--- src/rtl/thermo_encoder_pipe.sv ---
// Pipelined thermometer-to-binary encoder: capture, bubble filter, encode, output.
// Latency 3 edges after the capture edge; accepts a hit every cycle, never stalls.
module thermo_encoder_pipe #(
    parameter int N  = 64,
    parameter int W  = 3,
    parameter int BW = $clog2(N) + 1
) (
    input  logic          clk,
    input  logic          rst_n,
    input  logic [N-1:0]  thermo_in,
    input  logic          hit,
    input  logic          mode,
    input  logic          clear,
    output logic [BW-1:0] bin_out,
    output logic          valid_out,
    output logic          bubble_err,
    output logic          sat,
    output logic          sat_sticky,
    output logic [15:0]   hit_cnt
);

    // Stage 1: raw capture
    logic [N-1:0]  s1_raw_q;
    logic          s1_mode_q;
    logic          s1_vld_q;

    // Stage 2: filtered vector and per-sample flags
    logic [N-1:0]  s2_filt_d, s2_filt_q;
    logic [N-1:0]  s2_raw_q;
    logic          s2_mode_q;
    logic          s2_bub_d, s2_bub_q;
    logic          s2_sat_q;
    logic          s2_vld_q;

    // Stage 3: both encodings, selected at the output
    logic [BW-1:0] s3_lead_d, s3_lead_q;
    logic [BW-1:0] s3_pop_d, s3_pop_q;
    logic          s3_mode_q;
    logic          s3_bub_q;
    logic          s3_sat_q;
    logic          s3_vld_q;

    // Output and status registers
    logic [BW-1:0] bin_d, bin_q;
    logic          bub_d, bub_q;
    logic          sat_d, sat_q;
    logic          sticky_d, sticky_q;
    logic          vld_q;
    logic [15:0]   cnt_d, cnt_q;

    logic [N+W-1:0] raw_ext;
    logic [N-1:0]   filt_inc;

    always_ff @(posedge clk or negedge rst_n) begin
        if (!rst_n) begin
            s1_raw_q  <= '0;
            s1_mode_q <= 1'b0;
            s1_vld_q  <= 1'b0;
        end else begin
            s1_vld_q <= hit;
            if (hit) begin
                s1_raw_q  <= thermo_in;
                s1_mode_q <= mode;
            end
        end
    end

    // Zero-extend so window taps past N-1 read as 0 (clipping at the top tap).
    assign raw_ext = {{W{1'b0}}, s1_raw_q};

    always_comb begin
        s2_filt_d = '0;
        for (int k = 0; k < N; k++) begin
            for (int j = 0; j < W; j++) begin
                s2_filt_d[k] = s2_filt_d[k] | raw_ext[k+j];
            end
        end
    end

    // A clean thermometer code plus one is a power of two, so the AND is zero.
    assign filt_inc = s2_filt_d + N'(1);
    assign s2_bub_d = |(s2_filt_d & filt_inc);

    always_ff @(posedge clk or negedge rst_n) begin
        if (!rst_n) begin
            s2_filt_q <= '0;
            s2_raw_q  <= '0;
            s2_mode_q <= 1'b0;
            s2_bub_q  <= 1'b0;
            s2_sat_q  <= 1'b0;
            s2_vld_q  <= 1'b0;
        end else begin
            s2_vld_q <= s1_vld_q;
            if (s1_vld_q) begin
                s2_filt_q <= s2_filt_d;
                s2_raw_q  <= s1_raw_q;
                s2_mode_q <= s1_mode_q;
                s2_bub_q  <= s2_bub_d;
                s2_sat_q  <= s1_raw_q[N-1];
            end
        end
    end

    always_comb begin
        s3_lead_d = '0;
        s3_pop_d  = '0;
        for (int k = 0; k < N; k++) begin
            if (s2_filt_q[k]) begin
                s3_lead_d = BW'(k + 1);
            end
            s3_pop_d = s3_pop_d + BW'(s2_raw_q[k]);
        end
    end

    always_ff @(posedge clk or negedge rst_n) begin
        if (!rst_n) begin
            s3_lead_q <= '0;
            s3_pop_q  <= '0;
            s3_mode_q <= 1'b0;
            s3_bub_q  <= 1'b0;
            s3_sat_q  <= 1'b0;
            s3_vld_q  <= 1'b0;
        end else begin
            s3_vld_q <= s2_vld_q;
            if (s2_vld_q) begin
                s3_lead_q <= s3_lead_d;
                s3_pop_q  <= s3_pop_d;
                s3_mode_q <= s2_mode_q;
                s3_bub_q  <= s2_bub_q;
                s3_sat_q  <= s2_sat_q;
            end
        end
    end

    // Result fields hold between samples; sticky set wins over a same-edge clear.
    always_comb begin
        bin_d = bin_q;
        bub_d = bub_q;
        sat_d = sat_q;
        if (s3_vld_q) begin
            bin_d = s3_mode_q ? s3_pop_q : s3_lead_q;
            bub_d = s3_bub_q;
            sat_d = s3_sat_q;
        end
        sticky_d = (clear ? 1'b0 : sticky_q) | (s3_vld_q & s3_sat_q);
        if (clear) begin
            cnt_d = hit ? 16'd1 : 16'd0;
        end else if (hit) begin
            cnt_d = cnt_q + 16'd1;
        end else begin
            cnt_d = cnt_q;
        end
    end

    always_ff @(posedge clk or negedge rst_n) begin
        if (!rst_n) begin
            bin_q    <= '0;
            bub_q    <= 1'b0;
            sat_q    <= 1'b0;
            sticky_q <= 1'b0;
            vld_q    <= 1'b0;
            cnt_q    <= '0;
        end else begin
            bin_q    <= bin_d;
            bub_q    <= bub_d;
            sat_q    <= sat_d;
            sticky_q <= sticky_d;
            vld_q    <= s3_vld_q;
            cnt_q    <= cnt_d;
        end
    end

    assign bin_out    = bin_q;
    assign valid_out  = vld_q;
    assign bubble_err = bub_q;
    assign sat        = sat_q;
    assign sat_sticky = sticky_q;
    assign hit_cnt    = cnt_q;

endmodule

--- config.mk ---
export PLATFORM = asap7
export DESIGN_NAME = thermo_encoder_pipe
export DESIGN_NICKNAME = d
export VERILOG_FILES = /design/src/rtl/thermo_encoder_pipe.sv
export SDC_FILE = /design/constraint.sdc
export NUM_CORES = 1
export LEC_CHECK = 0
export ABC_AREA = 0
export BUFFER_PORTS_ARGS = -buffer_cell BUFx2_ASAP7_75t_R
export CAP_MARGIN = 15
export CELL_PAD_IN_SITES_DETAIL_PLACEMENT = 1
export CELL_PAD_IN_SITES_GLOBAL_PLACEMENT = 1
export CORE_AREA = 1 1 28.5 28.7
export CORNER = TC
export CTS_BUF_LIST = BUFx8_ASAP7_75t_R BUFx16f_ASAP7_75t_R
export DETAILED_ROUTE_END_ITERATION = 12
export DIE_AREA = 0 0 29.5 29.7
export PLACE_DENSITY_LB_ADDON = 0.1
export REMOVE_ABC_BUFFERS = 1
export SKIP_LAST_GASP = 1
export SLEW_MARGIN = 40
export SYNTH_ARGS = -nofsm -noshare
export SYNTH_HDL_FRONTEND = slang
export SYNTH_SLANG_ARGS = --single-unit
--- constraint.sdc ---
# times in ps, capacitances in fF
create_clock -name clk -period 2250 [get_ports clk]
set_input_delay 112.5 -clock clk [delete_from_list [all_inputs] [get_ports clk]]
set_output_delay 112.5 -clock clk [all_outputs]
set_load 2 [all_outputs]
## Yosys cells after proc, flatten, opt, wreduce, memory -nomap -nowiden

Index checks and enable logic that the tools add are counted.

- Register bits after elaboration: 243
- Input bits: 69
- Output and inout bits: 27
- Logic and storage cells: 285

- Add/sub/neg operators: 65
- Muxes and demuxes: 69
- Bitwise operators: 128
- Reductions and logical operators: 2

Operators by type and width:

| operator | count |
|---|---|
| adder 7 x 1 -> 7 bit | 57 |
| two-way mux 6 bit | 25 |
| bitwise OR 1 bit | 126 |
| two-way mux 5 bit | 16 |
| adder 64 x 1 -> 64 bit (second input constant) | 1 |
| bitwise AND 64 bit | 1 |
| OR reduction 64 bit | 1 |
| two-way mux 7 bit | 9 |
| two-way mux 16 bit | 2 |
| two-way mux 4 bit | 8 |
| adder 16 x 1 -> 16 bit (second input constant) | 1 |
| two-way mux 3 bit | 4 |
| adder 6 x 1 -> 7 bit | 1 |
| adder 5 x 1 -> 6 bit | 1 |
| adder 4 x 1 -> 5 bit | 1 |
| adder 3 x 1 -> 4 bit | 1 |
| two-way mux 2 bit | 2 |
| adder 2 x 1 -> 3 bit | 1 |
| two-way mux 1 bit | 3 |
| adder 1 x 1 -> 2 bit | 1 |
| nonzero test 2 bit | 1 |
| bitwise AND 1 bit | 1 |

## Depth between registers and ports, before layout

Gate-level depths: netlist of the first run.

- Depth after elaboration: 64
- Gate-level depth with buffers: 24
- Mapped depth without buffers: 23

## Least setup slack after synthesis of the first run

No wires, ideal clock.

- Path kind: register -> register
- Start: reg s2_raw_q[7]
- End: reg s3_pop_q[4]
- Setup time: 18.9 ps
- Arrival: 883.0 ps
- Data required time: 2231.1 ps
- Setup slack: 1348.1 ps
- Cell stages (with the launch flop): 25
- Buffers on the path: 1
- Clock period less this slack: 901.9 ps
- Cell sequence: DFFASRHQNx1 -> INVx1 -> FAx1 -> FAx1 -> INVx1 -> FAx1 -> INVx1 -> FAx1 -> INVx1 -> FAx1 -> INVx1 -> FAx1 -> INVx1 -> FAx1 -> FAx1 -> OR2x2 -> BUFx2 -> MAJx2 -> MAJx2 -> INVx1 -> FAx1 -> INVx1 -> FAx1 -> NAND2x1 -> OA21x2

- Cells in the longest elaborated chain, start to end: 57

Ends and longest elaborated chain:

| element | line | source |
|---|---|---|
| start: declaration | 29 | `logic [N-1:0] s2_raw_q;` |
| start signal: assignment | 96 | `s2_raw_q <= s1_raw_q;` |
| adder 7 x 1 -> 7 bit (57 in series) | 111 | `s3_pop_d = s3_pop_d + BW'(s2_raw_q[k]);` |
| end signal: assignment | 127 | `s3_pop_q <= s3_pop_d;` |
| end: declaration | 37 | `logic [BW-1:0] s3_pop_d, s3_pop_q;` |

No other way between the ends.
A chain may end at the register's enable or synchronous reset.

## Final worst setup path of the first run

Ends and elaborated chain as after synthesis.

==> qor.csv, run 1 <==
stage;metric;value;unit
run_status;status;completed;
setup_path;Crit Path Max Fanout;3;
pwr;total power;867.1;uW
setup_path;Worst Setup End Kind;flop;
grt;Tot GR Track Use;0.06489;
synth;post-synthesis sequential area ratio;0.4871;
route;post-route ant nets;0;
pwr;power density cells;4035;nW/um^2
cts;worst skew pair latency;88;ps
route;drt total wl;4.738;mm
route;# DRC;0;
floorplan;Rows;102;
sta;Max-slew headroom;0.4524;
placement;Routability Congestion;0.5433;
cts;post-CTS setup buffers;0;
grt;Overflow after GRT;0;
final_layout;fraction of layout cells with a size suffix above 1;0.2098;
cts;H-tree depth;1;
cts;clk root buf;BUFx8;
final_layout;most frequent cells in the layout;240 x DFFASRHQNx1, 240 x TIEHIx1, 235 x INVx1;
route;DR vias/cell;6.603;
floorplan;Initial Util;0.2472;
synth;Netlist cell types;34;
floorplan;Die Wd;29.50;um
worst_hold_path;Hold Crit Class;in2async;
route;TritonRoute pass-1 iters;4;
final_layout;filler cell count in the final layout;3974;
grt;largest net degree at the start of global routing;83;
grt;vias in the first global route;11622;
route;initial DRC count;248;
route;WL M4;221;um
floorplan;core area;755.5;sq um
setup_path;Startpoint Class;flop;
sta;measured slew at the worst slew-check pin;175.2;ps
setup_path;WP data arrival;1008;ps
synth;synthesis-stage register bit count;240;
cts;hold_buf cts;0;
cts;CTS Buf Count;17;
synth;synth warn;1;
sta;Tmin final;942.4;ps
placement;Inst Count DP;1825;
synth;Syn Inst Count;1290;
final_layout;nets;1714;
sta;Max Clk Rate;1061;MHz
pwr;Leakage Power;131.5;nW
floorplan;full die area;876.2;sq um
run;max cap viols;0;
floorplan;io pins;96;
synth;Mapped Area;186.8;sq um
sta;final hold violation count;0;
route;Routed wire per std cell;2.557;um
setup_path;WS Path Type;reg2reg;
placement;HPWL after DPL;3.565;mm
setup_path;most used cell, CP;FAx1;
final_layout;post-route insts no fill;1853;
setup_path;CP cell instances;INVx1 > FAx1 > FAx1 > INVx1 > FAx1 > INVx1 > FAx1 > INVx1 > FAx1 > INVx1 > FAx1 > INVx1 > FAx1 > FAx1 > OR2x2 > MAJx2 > MAJx2 > INVx1 > FAx1 > INVx1 > FAx1 > NAND2x1 > OA21x2;
final_layout;Area Overhead vs Synth;15.07;%
final_layout;Post-Layout Inst Area;214.9;sq um
route;M3 wire length;2.317;mm
setup_path;WP data required;2316;ps
placement;# port buffers;95;
sta;Final Cycle Share;0.4189;
cts;CTS tree;built;
cts;CTS clk-pin slew, worst paths;16;ps
floorplan;die height;29.70;um
synth;average size of a mapped cell;0.1448;sq um
pwr;worst-case vdd ir drop;4.828;mV
sta;final setup fails;0;
sta;Worst Clk Skew;9.239;ps
final_layout;ANT cells;0;
grt;first-pass GRT wire length;7.154;mm
sta;Fin Setup TNS;0;ps
setup_path;CP peak stage delay;88;ps
sta;worst hold slack;16.59;ps
route;DRT M2 WL;2.105;mm
placement;Placed Area;208.7;sq um
cts;CTS sink cnt;240;
route;vias;12236;
setup_path;Crit-path slowest cell;FAx1;
sta;RSZ-0062 raised after global routing;no;
cts;clock buffer depth;3;
sta;final max-slew violation count;0;
route;top sig layer;M5;
cts;post-CTS sizing;0;
final cells by class:
cell class,instances,area [sq um],share of cell area
inverters,231,10.15,0.04722
repair buffers,107,9.287,0.04322
multi-input cells,753,80.89,0.3764
well taps,256,7.465,0.03474
clock buffers,18,5.190,0.02415
tie cells,240,10.50,0.04885
clock inverters,8,0.4520,0.002103
flip-flops and latches,240,90.98,0.4233
layer usage:
| metal | up-vias | GRT usage |
|---|---|---|
| M1 | 4494 | - |
| M2 | 7351 | 0.1615 |
| M7 | - | 0 |
| M3 | 322 | 0.1308 |
| M4 | 69 | 0.01328 |
| M5 | 0 | 0.01092 |
| M6 | 0 | 0 |
report_power, final:
part | leakage (nW) | switching [mW] | internal [mW] | total (mW)
logic | 79.5 | 0.311 | 0.310 | 0.621
clock network | 8.50 | 0.0468 | 0.0496 | 0.0964
registers | 43.5 | 0.0188 | 0.131 | 0.150
total | 132 | 0.377 | 0.490 | 0.867
critical path, delay by kind of cell, from the launching register on:
kind / cells / cell delay [ps]
AOI/OAI and AO/OA: 1 / 25
and+or+nand+nor: 2 / 60
buffers and inverters: 8 / 151
adders and majority gates: 12 / 622
DFF: 1 / 62
cells in the mapped netlist (all sizes together):
library cell | count | area share
AND5 | 6 | 0.0037
AO22 | 5 | 0.0035
NAND2 | 75 | 0.035
NOR2 | 49 | 0.023
OAI21 | 14 | 0.0087
AND3 | 31 | 0.015
AO33 | 1 | 0.00078
AOI22 | 3 | 0.0023
AO21 | 118 | 0.055
TIEHI | 1 | 0.00023
XNOR2 | 10 | 0.0087
OR2 | 8 | 0.0037
OR5 | 5 | 0.0031
AO222 | 1 | 0.00094
AND2 | 94 | 0.044
XOR2 | 6 | 0.0052
FA | 55 | 0.060
NAND3 | 1 | 0.00086
INV | 231 | 0.054
AO32 | 45 | 0.028
MAJ | 2 | 0.0014
AO221 | 1 | 0.00078
OR3 | 15 | 0.0070
OAI22 | 2 | 0.0016
OR4 | 4 | 0.0022
AOI21 | 69 | 0.043
OA211 | 29 | 0.018
DFFASRHQN | 240 | 0.49
AOI211 | 1 | 0.00094
OA21 | 56 | 0.031
BUF | 65 | 0.025
AND4 | 47 | 0.026
worst paths after layout:
| path | slack [ps] | cells after the start | to | from |
|---|---|---|---|---|
| max | 1308 | 23 | s3_pop_q[4]$_DFFE_PN0P_ | s2_raw_q[7]$_DFFE_PN0P_ |
| min | 17 | 1 | hit_cnt[11]$_DFFE_PN0P_ | rst_n |
| max reg2reg | 1308 | 23 | s3_pop_q[4]$_DFFE_PN0P_ | s2_raw_q[7]$_DFFE_PN0P_ |
| min reg2reg | 57 | 1 | sat_sticky$_DFF_PN0_ | sat_sticky$_DFF_PN0_ |
| max in group asynchronous | 2012 | 4 | s2_filt_q[12]$_DFFE_PN0P_ | rst_n |
| min in group clk | 40 | 2 | sat_sticky$_DFF_PN0_ | clear |
state kept, by name, summed over array words and instances, names as in the netlist:
signal and cells:
s3_bub_q 1, s3_vld_q 1, s3_pop_q 7, s2_bub_q 1, bin_out 7, s1_raw_q 64
s3_mode_q 1, s1_mode_q 1, s1_vld_q 1, bubble_err 1, s2_mode_q 1, s3_lead_q 7
hit_cnt 16, valid_out 1, sat 1, s2_vld_q 1, s2_filt_q 64, sat_sticky 1
s2_raw_q 63
per-stage QoR:
stage / worst slack, ps / util
after floorplan: 1125 / -
after global placement: 1309 / 0.2751
after detailed placement: 1302 / 0.2762
after CTS: 1297 / 0.2837
after global routing: 1251 / 0.2845
final: 1308 / 0.2845
logic make-up (layout without fill, tap and decap cells):
| group | Yosys count | count (layout) | share of synthesized area |
|---|---|---|---|
| adders and majority gates | 57 | 57 | 0.06151 |
| and+or+nand+nor | 335 | 335 | 0.1630 |
| buffers and inverters | 296 | 364 | 0.07955 |
| AOI/OAI and AO/OA | 345 | 345 | 0.1948 |
| other | 1 | 240 | 0.0002342 |
| xor gates and xnor gates | 16 | 16 | 0.01382 |
| DFF | 240 | 240 | 0.4871 |
Note: power is estimated with default switching activity, not from simulation.
==> run 2, diff against run 1 <==
--- a/config.mk
+++ b/config.mk
@@ -5,16 +5,16 @@
 export SDC_FILE = /design/constraint.sdc
 export NUM_CORES = 1
 export LEC_CHECK = 0
-export ABC_AREA = 0
+export ABC_AREA = 1
 export BUFFER_PORTS_ARGS = -buffer_cell BUFx2_ASAP7_75t_R
 export CAP_MARGIN = 15
 export CELL_PAD_IN_SITES_DETAIL_PLACEMENT = 1
 export CELL_PAD_IN_SITES_GLOBAL_PLACEMENT = 1
-export CORE_AREA = 1 1 28.5 28.7
+export CORE_AREA = 1 1 29 29.2
 export CORNER = TC
 export CTS_BUF_LIST = BUFx8_ASAP7_75t_R BUFx16f_ASAP7_75t_R
 export DETAILED_ROUTE_END_ITERATION = 12
-export DIE_AREA = 0 0 29.5 29.7
+export DIE_AREA = 0 0 30 30.2
 export PLACE_DENSITY_LB_ADDON = 0.1
 export REMOVE_ABC_BUFFERS = 1
 export SKIP_LAST_GASP = 1
==> constraint.sdc (replaced) <==
# times in ps, capacitances in fF
create_clock -name clk -period 920 [get_ports clk]
set_input_delay 46 -clock clk [delete_from_list [all_inputs] [get_ports clk]]
set_output_delay 46 -clock clk [all_outputs]
set_load 2 [all_outputs]
==> run 2 against run 1 <==
- critical endpoint is now s3_pop_q[6]$_DFFE_PN0P_
- combinational power up 100%
- wire length down 3.9%
- hold slack worse by 9.8 ps
- critical path type unchanged
- clock power rose to 2.7 times the previous value
- largest power group unchanged
==> qor.csv, run 2 <==
stage;metric;value;unit;change
grt;first-pass GRT wire length;7.170;mm;was 7.154 mm
synth;ys async rst share;1.000;;unchanged
setup_path;CP cell instances;INVx1 > FAx1 > FAx1 > FAx1 > FAx1 > INVx1 > FAx1 > INVx1 > FAx1 > INVx1 > FAx1 > FAx1 > INVx1 > NAND2x1 > OA21x2 > OAI22x1 > FAx1 > INVx1 > FAx1 > INVx1 > AO21x1 > OA21x2;;was INVx1 > FAx1 > FAx1 > INVx1 > FAx1 > INVx1 > FAx1 > INVx1 > FAx1 > INVx1 > FAx1 > INVx1 > FAx1 > FAx1 > OR2x2 > MAJx2 > MAJx2 > INVx1 > FAx1 > INVx1 > FAx1 > NAND2x1 > OA21x2
setup_path;WP data required;987;ps;was 2316 ps
route;top sig layer;M5;;unchanged
worst_hold_path;Hold Path Cell Cnt;2;;
sta;worst hold slack;6.761;ps;was 16.59 ps
cts;CTS tree;built;;unchanged
floorplan;Initial Util;0.2466;;was 0.2472
synth;Synth Flop Type;DFFASRHQNx1;;unchanged
setup_path;CP peak stage delay;76;ps;was 88 ps
route;drt total wl;4.552;mm;was 4.738 mm
setup_path;FF-to-FF Start;s2_raw_q[35]$_DFFE_PN0P_;;was s2_raw_q[7]$_DFFE_PN0P_
synth;post-synth top area share;0.4697;;was 0.4871
final_layout;nets;1918;;was 1714
sta;Final Cycle Share;0.9602;;was 0.4189
synth;synth top area cells;DFFASRHQNx1 47%, AO21x1 6.5%, FAx1 5.8%;;was DFFASRHQNx1 49%, FAx1 6.0%, AO21x1 5.5%
setup_path;Worst Setup End Kind;flop;;unchanged
setup_path;CP Capture Point;s3_pop_q[6]$_DFFE_PN0P_;;was s3_pop_q[4]$_DFFE_PN0P_
cts;H-tree depth;1;;unchanged
sta;final setup fails;0;;unchanged
cts;clk root buf;BUFx8;;unchanged
cts;CTS Buf Count;17;;unchanged
cts;CTS sink cnt;240;;unchanged
sta;Tmin final;883.4;ps;was 942.4 ps
final_layout;Post-Layout Inst Area;236.0;sq um;was 214.9 sq um
floorplan;die height;30.20;um;was 29.70 um
floorplan;io pins;96;;unchanged
pwr;Leakage Power;148.6;nW;was 131.5 nW
cts;worst skew pair latency;89;ps;was 88 ps
pwr;total power;1.854;mW;was 867.1 uW
placement;HPWL after DPL;3.373;mm;was 3.565 mm
route;DR vias/cell;6.281;;was 6.603
setup_path;Crit Path Max Fanout;3;;unchanged
cts;CTS clk-pin slew, worst paths;16;ps;about the same
synth;synthesis-stage register bit count;240;;unchanged
placement;# port buffers;95;;unchanged
synth;average size of a mapped cell;0.1455;sq um;was 0.1448 sq um
route;TritonRoute pass-1 iters;4;;unchanged
grt;vias in the first global route;12848;;was 11.62k
setup_path;Crit-path slowest cell;FAx1;;unchanged
setup_path;WP data arrival;951;ps;was 1008 ps
setup_path;crit-path leading delay family;adder cells;;unchanged
sta;Fin Setup TNS;0;ps;unchanged
sta;final hold violation count;0;;unchanged
setup_path;most used cell, CP;FAx1;;unchanged
setup_path;Bufs and invs on worst path;7;;was 8
final_layout;Top Registers;s1_raw_q x64, s2_filt_q x64, s2_raw_q x63;;unchanged
placement;Inst Count DP;1888;;was 1825
worst_hold_path;Hold Crit Class;in2reg;;was in2async
grt;largest net degree at the start of global routing;115;;was 83
setup_path;WS Path Type;reg2reg;;unchanged
route;initial DRC count;269;;was 248
route;post-route ant nets;0;;unchanged
grt;Overflow after GRT;0;;unchanged
final_layout;Area Overhead vs Synth;21.83;%;was 15.07%
synth;synth warn;1;;unchanged
run;max cap viols;0;;unchanged
synth;Syn Inst Count;1331;;was 1290
route;M3 wire length;2.226;mm;was 2.317 mm
synth;leading area contributor after synthesis;DFFASRHQNx1;;unchanged
final_layout;post-route insts no fill;2066;;was 1853
route;Routed wire per std cell;2.203;um;was 2.557 um
sta;measured slew at the worst slew-check pin;174.6;ps;was 175.2 ps
floorplan;full die area;906.0;sq um;was 876.2 sq um
placement;Routability Congestion;0.5265;;was 0.5433
floorplan;core area;785.5;sq um;was 755.5 sq um
synth;post-synthesis sequential area ratio;0.4697;;was 0.4871
setup_path;reg-to-reg slack, setup;37;ps;was 1308 ps
placement;Placed Area;217.1;sq um;was 208.7 sq um
setup_path;logic depth of the worst setup path including buffers;22;;was 23
sta;Worst Clk Skew;8.961;ps;was 9.239 ps
sta;Max Clk Rate;1132;MHz;was 1061 MHz
setup_path;Startpoint Class;flop;;unchanged
floorplan;Die Wd;30;um;was 29.50 um
final_layout;most frequent cells in the layout;240 x DFFASRHQNx1, 240 x TIEHIx1, 229 x BUFx2;;was 240 x DFFASRHQNx1, 240 x TIEHIx1, 235 x INVx1
final_layout;ANT cells;0;;unchanged
sta;final max-slew violation count;0;;unchanged
floorplan;Rows;104;;was 102
synth;top-count cell post-synth;DFFASRHQNx1;;unchanged
pwr;worst-case vdd ir drop;8.862;mV;was 4.828 mV
synth;most instantiated cells after synthesis;240 x DFFASRHQNx1, 200 x INVx1, 145 x AO21x1;;was 240 x DFFASRHQNx1, 230 x INVx1, 118 x AO21x1
cts;clock buffer depth;3;;unchanged
grt;Tot GR Track Use;0.06202;;was 0.06489
route;vias;12977;;was 12.24k
setup_path;worst reg2reg path endpoint;s3_pop_q[6]$_DFFE_PN0P_;;was s3_pop_q[4]$_DFFE_PN0P_
pwr;power density cells;7857;nW/um^2;was 4035 nW/um^2
run_status;status;completed;;unchanged
sta;RSZ-0062 raised after global routing;yes;;was no
route;# DRC;0;;unchanged
final_layout;fraction of layout cells with a size suffix above 1;0.2510;;was 0.2098
sta;Max-slew headroom;0.4544;;was 0.4524
route;DRT M2 WL;2.076;mm;was 2.105 mm
setup_path;r2r worst-path depth;22;;was 23
route;WL M4;146;um;was 221 um
setup_path;Critical path origin;s2_raw_q[35]$_DFFE_PN0P_;;was s2_raw_q[7]$_DFFE_PN0P_
synth;Netlist cell types;33;;was 34
synth;Mapped Area;193.7;sq um;was 186.8 sq um
## run 2: cell count changes after synthesis, moves of 21 or more
cell,before,now
AOI22x1,3,54
AO21x1,118,145
OA21x2,56,23
OA211x2,29,8
AO32x1,45,3
INVx1,230,200
AND3x1,31,76
NOR2x1,49,119
AND4x1,47,3
## run 2: final cells by class
cell class	count	area [sq um]
Fill cell	4355	549.5
Sequential cell	240	90.98
Tap cell	261	7.611
Inverter	201	8.879
Clock buffer	22	5.890
Clock inverter	8	0.9185
Multi-Input combinational cell	842	90.43
Tie cell	240	10.50
Timing Repair Buffer	252	20.79
## run 2: cell families (layout without fill, tap and decap cells)
logic type / after synthesis / after routing / synth area share
AO/OA/AOI/OAI: 355 / 355 / 0.1994
XOR/XNOR: 12 / 12 / 0.009935
adder cells (fa/ha/maj): 55 / 55 / 0.05796
buffers and inverters: 248 / 483 / 0.06330
flip-flops: 240 / 240 / 0.4697
other: 1 / 240 / 0.0002258
AND/OR/NAND/NOR: 420 / 420 / 0.1995
## run 2: worst min path at each step
stage | startpoint | endpoint | slack [ps]
after detailed placement | rst_n | hit_cnt[12]$_DFFE_PN0P_ | 44
final | hit | s1_vld_q$_DFF_PN0_ | 7
after floorplan | rst_n | bin_out[0]$_DFFE_PN0P_ | 25
after global placement | s2_raw_q[7]$_DFFE_PN0P_ | s2_raw_q[7]$_DFFE_PN0P_ | 58
after CTS | hit | s1_vld_q$_DFF_PN0_ | 1
after global routing | thermo_in[18] | s1_raw_q[18]$_DFFE_PN0P_ | 3
## run 2: power by group
| group | total (mW) | switching [mW] | internal [mW] |
|---|---|---|---|
| Sequential | 0.357 | 0.0452 | 0.312 |
| Combinational | 1.24 | 0.656 | 0.580 |
| Clock | 0.260 | 0.122 | 0.138 |
| Total | 1.85 | 0.824 | 1.03 |
## run 2: timing repair
item                                    4_1_cts  5_1_grt
gates resized for setup                       0        1
setup buffers                                 1        5
pin swaps                                     0        1
endpoints found under the setup margin        2        3
endpoints found under the hold margin       115        0
hold buffers                                136        0
## run 2: routing by layer
layer	vias up	global-route usage
M7	-	0
M6	0	0
M5	0	0.009652
M4	81	0.01067
M3	274	0.1265
M2	7714	0.1545
M1	4908	-
## run 2: metrics by stage
stage | utilization | setup slack, ps
6_report | 0.3005 | 36.64
3_3_place_gp | 0.2754 | 13.25
5_1_grt | 0.3005 | -25.81
4_1_cts | 0.2978 | 4.976
3_5_place_dp | 0.2764 | -1.611
2_1_floorplan | - | -375.9
